$ cat src/rtl/riscv_pkg.sv
// Shared definitions for the fetch stage and its next-PC logic.
//   NPC_*     : npc_op encodings driven by decode/execute
//   BR_*      : branch_sel encodings for conditional branches
//   INST_NOP  : instruction presented when nothing real is held (addi x0,x0,0)
//   fetch_state_t : fetch FSM state encoding
package riscv_pkg;

  localparam logic [1:0] NPC_SEQ  = 2'b00;
  localparam logic [1:0] NPC_JALR = 2'b01;
  localparam logic [1:0] NPC_BR   = 2'b10;
  localparam logic [1:0] NPC_JAL  = 2'b11;

  localparam logic [1:0] BR_EQ = 2'b00;
  localparam logic [1:0] BR_NE = 2'b01;
  localparam logic [1:0] BR_LT = 2'b10;
  localparam logic [1:0] BR_GE = 2'b11;

  localparam logic [31:0] INST_NOP = 32'h0000_0013;

  typedef enum logic [1:0] {
    ST_BOOT  = 2'd0,
    ST_WAIT  = 2'd1,
    ST_HOLD  = 2'd2,
    ST_FAULT = 2'd3
  } fetch_state_t;

endpackage

$ cat src/rtl/npc_calc.sv
// Combinational next-PC selection for the fetch stage.
// Ports:
//   i_pc, i_imm, i_alu_result : current PC, immediate, jalr target (rs1+imm)
//   i_npc_op, i_branch_sel    : resolved control from decode/execute
//   i_alu_zero, i_alu_lt      : ALU flags for branch resolution
//   o_npc                     : selected next PC
//   o_pc4                     : i_pc + 4 (also the link value)
//   o_misaligned              : o_npc is not word aligned
module npc_calc
  import riscv_pkg::*;
(
  input  logic [31:0] i_pc,
  input  logic [1:0]  i_npc_op,
  input  logic [1:0]  i_branch_sel,
  input  logic        i_alu_zero,
  input  logic        i_alu_lt,
  input  logic [31:0] i_imm,
  input  logic [31:0] i_alu_result,
  output logic [31:0] o_npc,
  output logic [31:0] o_pc4,
  output logic        o_misaligned
);

  logic [31:0] w_pc_imm;
  logic        w_taken;

  assign o_pc4    = i_pc + 32'd4;
  assign w_pc_imm = i_pc + i_imm;

  always_comb begin
    w_taken = 1'b0;
    case (i_branch_sel)
      BR_EQ:   w_taken = i_alu_zero;
      BR_NE:   w_taken = ~i_alu_zero;
      BR_LT:   w_taken = i_alu_lt;
      BR_GE:   w_taken = ~i_alu_lt;
      default: w_taken = 1'b0;
    endcase
  end

  always_comb begin
    o_npc = o_pc4;
    case (i_npc_op)
      NPC_SEQ:  o_npc = o_pc4;
      // jalr clears bit 0 only; bit 1 survives so a half-aligned target faults
      NPC_JALR: o_npc = i_alu_result & ~32'd1;
      NPC_BR:   o_npc = w_taken ? w_pc_imm : o_pc4;
      NPC_JAL:  o_npc = w_pc_imm;
      default:  o_npc = o_pc4;
    endcase
  end

  assign o_misaligned = |o_npc[1:0];

endmodule

$ cat src/rtl/fetch_unit.sv
// Instruction fetch stage: holds the PC, fetches one word at a time over a
// req/valid handshake, presents it to decode and steps the PC on acceptance.
// Optional fetch watchdog: define IF_TIMEOUT_EN (adds parameter TIMEOUT).
// Ports:
//   i_clk, i_rst                 : clock, async active-high reset
//   o_imem_req/o_imem_addr       : fetch request, address (= pc)
//   i_imem_rdata/i_imem_valid    : fetch response
//   o_inst_valid/o_inst/o_pc/o_pc4 : instruction presented to decode
//   i_inst_ready + npc inputs    : acceptance and resolved next-PC control
//   o_instret                    : accepted-instruction count
//   o_fault/o_fault_pc           : sticky fault and offending address
//
// state    | meaning
// ---------+--------------------------------------------------------
// ST_BOOT  | one idle cycle after reset, responses ignored
// ST_WAIT  | request outstanding at pc, waiting for imem_valid
// ST_HOLD  | instruction held for decode until inst_ready
// ST_FAULT | misaligned target or watchdog expiry, terminal until reset
module fetch_unit
  import riscv_pkg::*;
#(
  parameter logic [31:0] RESET_PC = 32'h0000_0000
`ifdef IF_TIMEOUT_EN
  , parameter int unsigned TIMEOUT = 16
`endif
) (
  input  logic        i_clk,
  input  logic        i_rst,
  output logic        o_imem_req,
  output logic [31:0] o_imem_addr,
  input  logic [31:0] i_imem_rdata,
  input  logic        i_imem_valid,
  output logic        o_inst_valid,
  output logic [31:0] o_inst,
  output logic [31:0] o_pc,
  output logic [31:0] o_pc4,
  input  logic        i_inst_ready,
  input  logic [1:0]  i_npc_op,
  input  logic [1:0]  i_branch_sel,
  input  logic        i_alu_zero,
  input  logic        i_alu_lt,
  input  logic [31:0] i_imm,
  input  logic [31:0] i_alu_result,
  output logic [31:0] o_instret,
  output logic        o_fault,
  output logic [31:0] o_fault_pc
);

  fetch_state_t r_state, w_next_state;
  logic [31:0]  r_pc, r_inst, r_instret, r_fault_pc;
  logic         r_fault;
  logic [31:0]  w_npc;
  logic         w_misaligned;
  logic         w_fetch_done, w_accept, w_timeout, w_timeout_hit;

  npc_calc u_npc_calc (
    .i_pc         (r_pc),
    .i_npc_op     (i_npc_op),
    .i_branch_sel (i_branch_sel),
    .i_alu_zero   (i_alu_zero),
    .i_alu_lt     (i_alu_lt),
    .i_imm        (i_imm),
    .i_alu_result (i_alu_result),
    .o_npc        (w_npc),
    .o_pc4        (o_pc4),
    .o_misaligned (w_misaligned)
  );

`ifdef IF_TIMEOUT_EN
  logic [15:0] r_wait_cnt;

  // Held at zero outside WAIT, so every WAIT entry starts a fresh count.
  always_ff @(posedge i_clk or posedge i_rst) begin
    if (i_rst)                       r_wait_cnt <= 16'd0;
    else if (r_state != ST_WAIT)     r_wait_cnt <= 16'd0;
    else if (!i_imem_valid)          r_wait_cnt <= r_wait_cnt + 16'd1;
  end

  // Fires at the end of the TIMEOUT-th WAIT cycle; valid in that cycle wins.
  assign w_timeout_hit = (r_wait_cnt == 16'(TIMEOUT - 1));
`else
  assign w_timeout_hit = 1'b0;
`endif

  always_ff @(posedge i_clk or posedge i_rst) begin
    if (i_rst) r_state <= ST_BOOT;
    else       r_state <= w_next_state;
  end

  always_comb begin
    w_next_state = r_state;
    w_fetch_done = 1'b0;
    w_accept     = 1'b0;
    w_timeout    = 1'b0;
    case (r_state)
      ST_BOOT: w_next_state = ST_WAIT;
      ST_WAIT: begin
        if (i_imem_valid) begin
          w_fetch_done = 1'b1;
          w_next_state = ST_HOLD;
        end else if (w_timeout_hit) begin
          w_timeout    = 1'b1;
          w_next_state = ST_FAULT;
        end
      end
      ST_HOLD: begin
        if (i_inst_ready) begin
          w_accept     = 1'b1;
          w_next_state = w_misaligned ? ST_FAULT : ST_WAIT;
        end
      end
      ST_FAULT: w_next_state = ST_FAULT;
      default:  w_next_state = ST_BOOT;
    endcase
  end

  always_ff @(posedge i_clk or posedge i_rst) begin
    if (i_rst) begin
      r_pc       <= RESET_PC;
      r_inst     <= INST_NOP;
      r_instret  <= 32'd0;
      r_fault    <= 1'b0;
      r_fault_pc <= 32'd0;
    end else begin
      if (w_fetch_done) r_inst <= i_imem_rdata;
      if (w_accept) begin
        r_instret <= r_instret + 32'd1;
        if (w_misaligned) begin
          r_fault    <= 1'b1;
          r_fault_pc <= w_npc;
          r_inst     <= INST_NOP;
        end else begin
          r_pc <= w_npc;
        end
      end
      if (w_timeout) begin
        r_fault    <= 1'b1;
        r_fault_pc <= r_pc;
        r_inst     <= INST_NOP;
      end
    end
  end

  assign o_imem_req   = (r_state == ST_WAIT);
  assign o_imem_addr  = r_pc;
  assign o_inst_valid = (r_state == ST_HOLD);
  assign o_inst       = r_inst;
  assign o_pc         = r_pc;
  assign o_instret    = r_instret;
  assign o_fault      = r_fault;
  assign o_fault_pc   = r_fault_pc;

endmodule

$ cat config.mk
export PLATFORM = asap7
export DESIGN_NAME = fetch_unit
export DESIGN_NICKNAME = d
export VERILOG_FILES = /design/src/rtl/riscv_pkg.sv /design/src/rtl/npc_calc.sv /design/src/rtl/fetch_unit.sv
export SDC_FILE = /design/constraint.sdc
export NUM_CORES = 1
export LEC_CHECK = 0
export ABC_AREA = 1
export BUFFER_PORTS_ARGS = -buffer_cell BUFx2_ASAP7_75t_R
export CORE_UTILIZATION = 40
export CORNER = TC
export DETAILED_ROUTE_END_ITERATION = 7
export GPL_TIMING_DRIVEN = 0
export PLACE_DENSITY_LB_ADDON = 0.25
export SKIP_LAST_GASP = 1
export SLEW_MARGIN = 20
export SYNTH_ARGS = -nofsm -noshare
export SYNTH_HDL_FRONTEND = slang
export SYNTH_SLANG_ARGS = --single-unit
$ cat constraint.sdc
# times in ps, capacitances in fF
create_clock -name i_clk -period 710 [get_ports i_clk]
set_input_delay 71 -clock i_clk [delete_from_list [all_inputs] [get_ports i_clk]]
set_output_delay 71 -clock i_clk [all_outputs]
set_load 2 [all_outputs]
==> run metrics, run 1 <==
hold_buf cts=1; clock insertion delay at the later pin of the skew report=89 ps; Worst Hold Class=input pin to asynchronous set/reset pin; CTS sink cnt=131; Peak VDD IR=2.00 mV; max-slew violation count=0; R2R setup slack=319 ps; Post-CTS Setup Repair Bufs=0; top cell type by total area after synthesis=DFFASRHQNx1; CTS resizes=0; area of the die=500 µm²; number of global-route vias before repair=12.3k; CTS Root Cell=BUFx4; initial drt markers=144; CTS Buf Count=17; Synth Area per Inst=0.120 µm²; cell family with most CP delay=simple AND/OR/NAND/NOR gates; gr usage total=0.109; Netlist cell types=34; Die Wd=22.4 µm; Setup violations, final=0; crit path cell chain=BUFx3 > NOR2x1 > AND2x2 > NAND2x1 > NOR2x2 > INVx2 > NOR2x1 > AND2x2 > XOR2x2 > INVx1 > BUFx2; Min Clock Period, post-route=517 ps; sequential share of the synthesized area=0.299; GPL Wtd Cong=0.595; Yosys warning count=1; crit path kind=flip-flop to primary output; final setup TNS=0 ps; share of cells above drive strength 1=0.336; first-pass GRT wire length=6800 µm; Post-route DRC=0; vias=13.2k; Starting Density=0.404; Pwr Density=5750 mW/mm²; top cell type's share of synthesized area=0.299; Critical Path Start Type=flip-flop; relative slew slack=0.692; top cells by area, synth=DFFASRHQNx1, NOR2x1, XOR2x2; overall routed net length=4500 µm; RSZ-0062 raised after global routing=false; Clock Skew=5.69 ps; synthesized cell area=166 µm²; Max-Cap Viols=0; Final Cycle Share=0.729; outcome=finished, final reports clean; critical path arrival=446 ps; clock tree buffer depth=2; worst-margin pin slew=98.7 ps; Core ar.=411 µm²; Crit path largest cell delay=60 ps; Clk pin slew, worst setup/hold paths=15 ps; detailed placer's ending HPWL=3830 µm; Post-Synthesis Cells=1380; Critical Path Sink Type=primary output; fin util=0.496; Nets=1936; crit-path max FO=8; endpoints failing hold=0; Fmax=1930 MHz; Avg WL per Cell=2.26 µm; Area Growth Syn to Fin=22.9%; P_leak=164 nW; FF+latch count, synth=131; CP max-delay cell=DFFASRHQNx1; Buf+Inv Stages, Crit Path=4; DR vias/cell=6.62; final hold slack=11.4 ps; largest net degree at the start of global routing=36; TritonCTS clock tree=built; std cell rows=75; H-tree levels=4; Die Height=22.4 µm; first-pass detailed-route iteration total=4; Req. time, crit path=639 ps; antenna-violating nets left=0; gr ovfl total=0; Diodes inserted=0; io pins=301; Port Buffers=297
-- layer usage --
layer  global-route usage  vias up  wire (µm)
M7                      0        -          0
M6                      0        0          0
M5                 0.0303        0        160
M4                 0.0307      165        434
M3                  0.221      780       2170
M2                  0.252     7189       1740
M1                      -     5056          -
-- final timing paths --
path | cells past startpoint | startpoint | end
setup / recovery | 11 | o_imem_addr[2]$_DFFE_PP0P_ | o_pc4[29]
hold / removal | 3 | i_rst | o_instret[14]$_DFFE_PP0P_
setup reg to reg | 9 | o_imem_addr[0]$_DFFE_PP0P_ | o_imem_addr[2]$_DFFE_PP0P_
hold reg to reg | 1 | o_fault_pc[7]$_DFFE_PP0P_ | o_fault_pc[7]$_DFFE_PP0P_
max in group asynchronous | 5 | i_rst | o_imem_addr[7]$_DFFE_PP0P_
min in group i_clk | 3 | i_inst_ready | o_instret[30]$_DFFE_PP0P_
-- placed cells by master (no fill, tap or decap), types with 3 or more instances in the layout --
| master | count |
|---|---|
| AND4x1 | 8 |
| DFFASRHQNx1 | 131 |
| NOR3x1 | 4 |
| TIEHIx1 | 131 |
| NAND2x1 | 153 |
| XNOR2x2 | 15 |
| NOR2x2 | 3 |
| BUFx2 | 361 |
| OR2x2 | 7 |
| BUFx3 | 14 |
| BUFx16f | 3 |
| OR4x1 | 3 |
| OA21x2 | 22 |
| OAI21x1 | 119 |
| AO21x1 | 61 |
| NAND3x1 | 11 |
| INVx1 | 224 |
| NOR2x1 | 193 |
| XOR2x2 | 89 |
| AOI21x1 | 121 |
| AO221x1 | 6 |
| AOI22x1 | 9 |
| INVx2 | 11 |
| BUFx10 | 21 |
| AND2x2 | 57 |
| AND3x1 | 35 |
| OR3x1 | 8 |
| INVx4 | 3 |
-- through the flow --
step / std cells / area, µm² / total power [W] / worst slack, ps
6_report: 1991 / 204 / 0.00117 / 193
4_1_cts: 1991 / 204 / 0.00118 / 188
3_3_place_gp: 1957 / 198 / 0.000940 / -30.0
3_5_place_dp: 1960 / 199 / 0.000946 / 282
5_1_grt: 1991 / 204 / 0.00122 / 170
2_1_floorplan: 1510 / 172 / 0.000779 / 137
-- cell usage after synthesis --
master       number
NOR2x2            3
AOI21x1         121
NAND3x1          11
NAND2x1         153
TIEHIx1           1
INVx2            11
NAND3x2           1
AO221x1           6
XNOR2x2          15
AOI221x1          1
DFFASRHQNx1     131
AND5x1            2
NAND2x2           1
NOR2x1          193
AND2x4            1
INVx1           225
AND3x1           35
OR2x2             7
OAI22x1           2
NOR3x1            4
AO22x1            1
OAI21x1         119
OA21x2           22
OR4x1             3
AOI22x1           9
OR3x1             8
BUFx2            62
AND2x2           57
BUFx3            14
XOR2x2           89
AO21x1           61
BUFx12f           1
BUFx6f            2
AND4x1            8
-- power breakdown --
group	switching (W)	total (W)	internal [W]
registers	0.0000400	0.000301	0.000261
clock network	0.0000930	0.000235	0.000142
logic	0.000354	0.000637	0.000282
total	0.000487	0.00117	0.000685
-- registers in the layout (all words and copies together) (netlist names) --
register	cells
o_fault	1
o_fault_pc	32
o_imem_addr	32
o_inst	32
o_instret	32
r_state	2
-- tightest hold or removal path, delay by kind of cell --
kind                   cells  cell delay, ps
buffers and inverters      3              61
-- cells by family (layout without fill, tap and decap cells) --
family                    count (synthesis)  count (layout)  share of synthesized area
xor gates and xnor gates                104             104                      0.101
DFF                                     131             131                      0.299
buffers and inverters                   315             646                      0.101
other                                     1             131                   0.000264
AOI/OAI and AO/OA                       342             342                      0.231
and+or+nand+nor                         487             487                      0.268
-- layout make-up --
| cell class | count | area (µm²) |
|---|---|---|
| clock inverter | 5 | 0.437 |
| multi-input combinational | 933 | 99.5 |
| clock buffer | 25 | 4.81 |
| buffer | 79 | 6.30 |
| sequential | 131 | 49.7 |
| fill | 2409 | 207 |
| inverter | 236 | 10.5 |
| tap | 150 | 4.37 |
| timing repair buffer | 301 | 22.7 |
| tie | 131 | 5.73 |
Note: power is estimated with default switching activity, not from simulation.
==> inputs of run 2 (changes only) <==
Settings changed: ABC_AREA 1 to 0.
Clock period 710 ps to 490 ps, I/O delays scaled along.
==> run 2 against run 1 <==
Die area fell by 16%. Design area is 11% lower. Sequential power down 25%. First-iteration DRC count grew 77%. Critical path depth shrank 4. Sequential share of layout area up 3.1 points. Core utilization is 3.6 points higher. Setup slack worse by 190 ps. Critical path type unchanged. Largest power group is now the clock network.
==> run metrics, run 2 <==
Clock Skew=7.25 ps (+1.56 ps); H-tree levels=4 (unchanged); Die Height=20.6 µm (-8.1%); gr ovfl total=0 (unchanged); hold path startpoint=i_imem_valid; worst-margin pin slew=127 ps (+27.8 ps); gr usage total=0.113 (+0.00344); Diodes inserted=0 (unchanged); area of the die=423 µm² (-16%); first-pass GRT wire length=5980 µm (-12%); Fmax=2070 MHz; top cell type by total area after synthesis=DFFASRHQNx1; area occupied by multi-input gates=76.4 µm² (-23%); number of global-route vias before repair=10.7k (-13%); Final Cycle Share=0.988; GPL Wtd Cong=0.592 (-0.62%); final hold slack=3.18 ps (-8.24 ps); crit path kind=flip-flop to primary output; Register Area=49.7 µm² (unchanged); clock insertion delay at the later pin of the skew report=87 ps (-2 ps); synthesized cell area=138 µm² (-17%); Critical Path Start Type=flip-flop; top cell type's share of synthesized area=0.360 (+0.0611); Area Growth Syn to Fin=31.2%; final setup TNS=0 ps (unchanged); Setup violations, final=0 (unchanged); std cell rows=68 (-9.3%); hold endpoint=r_state[1]$_DFFE_PP0P_; Netlist cell types=36 (+5.9%); CTS Buf Count=17 (unchanged); xor/xnor share of the synthesized area=0.127 (+0.0264); FF+latch count, synth=131 (unchanged); fin util=0.532 (+0.0356); overall routed net length=4030 µm (-11%); outcome=finished, final reports clean; most frequent cells in the layout=BUFx2, INVx1, DFFASRHQNx1, TIEHIx1, XNOR2x2; Starting Density=0.405 (+0.00164); Avg WL per Cell=2.38 µm (+5.2%); Min Clock Period, post-route=484 ps; Max-Cap Viols=0 (unchanged); top cells by count, synth=INVx1, DFFASRHQNx1, XNOR2x2, AND2x2, BUFx2; initial drt markers=255 (+77%); relative slew slack=0.604 (-0.0870); post-synthesis compound-gate area fraction=0.226 (-0.00493); Worst Hold Class=input pin to flip-flop; async set-reset flop share out of synthesis=1.00 (unchanged); Port Buffers=298 (+0.34%); detailed placer's ending HPWL=3210 µm (-16%); most frequent cell after synthesis=INVx1; largest net degree at the start of global routing=53 (+47%); grt M4 use=0.0439 (+0.0132); Peak VDD IR=2.25 mV (+12%); critical path arrival=435 ps (-11 ps); Synth Flop Type=DFFASRHQNx1; Pwr Density=3820 mW/mm² (-34%); Die Wd=20.6 µm (-8.1%); crit-path max FO=3 (-5); clock tree buffer depth=2 (unchanged); P_leak=169 nW (+3.3%); Clk pin slew, worst setup/hold paths=15 ps (about the same); RR Endpoint=o_instret[27]$_DFFE_PP0P_; dpl ws=-28.3 ps (-310 ps); Synth Area per Inst=0.134 µm² (+11%); Req. time, crit path=441 ps (-198 ps); reg2reg start=r_state[0]$_DFFE_PP0P_; post-placement cell area=170 µm² (-14%); fraction of the mapped netlist area in simple logic gates=0.185 (-0.0825); R2R cell count=10 (+1); io pins=301 (unchanged); RSZ-0062 raised after global routing=true; endpoints failing hold=0 (unchanged); top cells by area, synth=DFFASRHQNx1, XNOR2x2, AND2x2; routing usage on M2=0.257 (+0.00473); CTS sink cnt=131 (unchanged); design area=181 µm² (-11%); # fillers=1891 (-22%); share of cells above drive strength 1=0.568 (+0.233); area share of fa/ha/maj cells after synthesis=0.0152 (+0.0152); Critical Path Sink Type=primary output; sequential share of the synthesized area=0.360 (+0.0611); largest family of logic cells by synthesized area=compound AO/OA/AOI/OAI gates; GR M3 Demand/Resource=0.220 (-0.000884); Post-route DRC=0 (unchanged); DR vias/cell=7.03 (+6.1%); Nets=1650 (-15%); post-route setup slack=5.78 ps (-187 ps); R2R setup slack=14 ps (-305 ps); commonest non-fill, non-tap cell in the layout=BUFx2; antenna-violating nets left=0 (unchanged); Yosys warning count=1 (unchanged); first-pass detailed-route iteration total=4 (unchanged); max-slew violation count=0 (unchanged); WHS Path Cells=4; Core ar.=340 µm² (-17%); grt peak-use layer=M2; CTS Root Cell=BUFx4; vias=11.9k (-9.8%); TritonCTS clock tree=built; Post-Synthesis Cells=1031 (-25%)
## run 2: changes by cell type after synthesis, sizes merged, moves of 22 or more
cell,previous run,this run
AND2,58,80
AOI21,121,10
INV,236,151
NAND2,154,30
NOR2,196,21
OA21,22,67
OA211,0,46
OAI21,119,12
OR2,7,66
OR3,8,45
XNOR2,15,91
XOR2,89,18
## run 2: area by class of cell
type | instances | area share
inverters | 151 | 0.0370
repair buffers | 364 | 0.153
clock inverters | 11 | 0.00838
flip-flops and latches | 131 | 0.275
well taps | 136 | 0.0219
plain buffers | 71 | 0.0286
multi-input cells | 677 | 0.423
clock buffers | 21 | 0.0224
tie cells | 131 | 0.0317
## run 2: worst max-delay path: stages, from the launching register on
cell         delay, ps
DFFASRHQNx1         69
OR5x1               60
OR5x1               59
OR3x1               38
OR3x1               38
OR3x1               32
XNOR2x2             32
BUFx3               20
## run 2: cells by family (layout without fill, tap and decap cells)
family | Yosys count | after routing
AO/OA/AOI/OAI | 267 | 267
XOR/XNOR | 109 | 109
adder cells (fa/ha/maj) | 16 | 16
buffers and inverters | 222 | 618
flip-flops | 131 | 131
other | 1 | 131
AND/OR/NAND/NOR | 285 | 285
## run 2: routing by layer
| metal | vias to the layer above | wire length [µm] |
|---|---|---|
| M3 | 885 | 1890 |
| M5 | 2 | 159 |
| M1 | 4356 | - |
| M7 | - | 0 |
| M6 | 0 | 0 |
| M4 | 178 | 492 |
| M2 | 6474 | 1490 |
## run 2: per-stage QoR
stage / cells / total power (W)
after floorplan: 1161 / 0.000315
after global placement: 1595 / 0.000357
after detailed placement: 1597 / 0.000360
after CTS: 1681 / 0.000693
after global routing: 1693 / 0.000711
final: 1693 / 0.000691
## run 2: how the worst max path moves through the flow
stage                                startpoint                         to  cells past startpoint
floorplan                r_state[0]$_DFFE_PP0P_  o_instret[27]$_DFFE_PP0P_                     10
global placement         r_state[0]$_DFFE_PP0P_  o_instret[27]$_DFFE_PP0P_                     10
finish              o_imem_addr[23]$_DFFE_PP0P_                  o_pc4[31]                      7
detailed placement       r_state[0]$_DFFE_PP0P_  o_instret[27]$_DFFE_PP0P_                     10
CTS                  o_imem_addr[2]$_DFFE_PP0P_                  o_pc4[31]                      8
global route        o_imem_addr[23]$_DFFE_PP0P_                  o_pc4[31]                      7
## run 2: report_power, final
| part | total, W | switching, W | leakage (nW) | internal [W] |
|---|---|---|---|---|
| registers | 0.000225 | 0.00000636 | 21.1 | 0.000219 |
| clock network | 0.000330 | 0.000147 | 7.38 | 0.000183 |
| logic | 0.000135 | 0.0000722 | 141 | 0.0000629 |
## run 2: timing repair
item,4_1_cts,5_1_grt
endpoints found under the hold margin,80,0
pin swaps,8,12
hold buffers,32,0
setup buffers,20,12
gates resized for setup,3,1
setup endpoints to repair,14,6
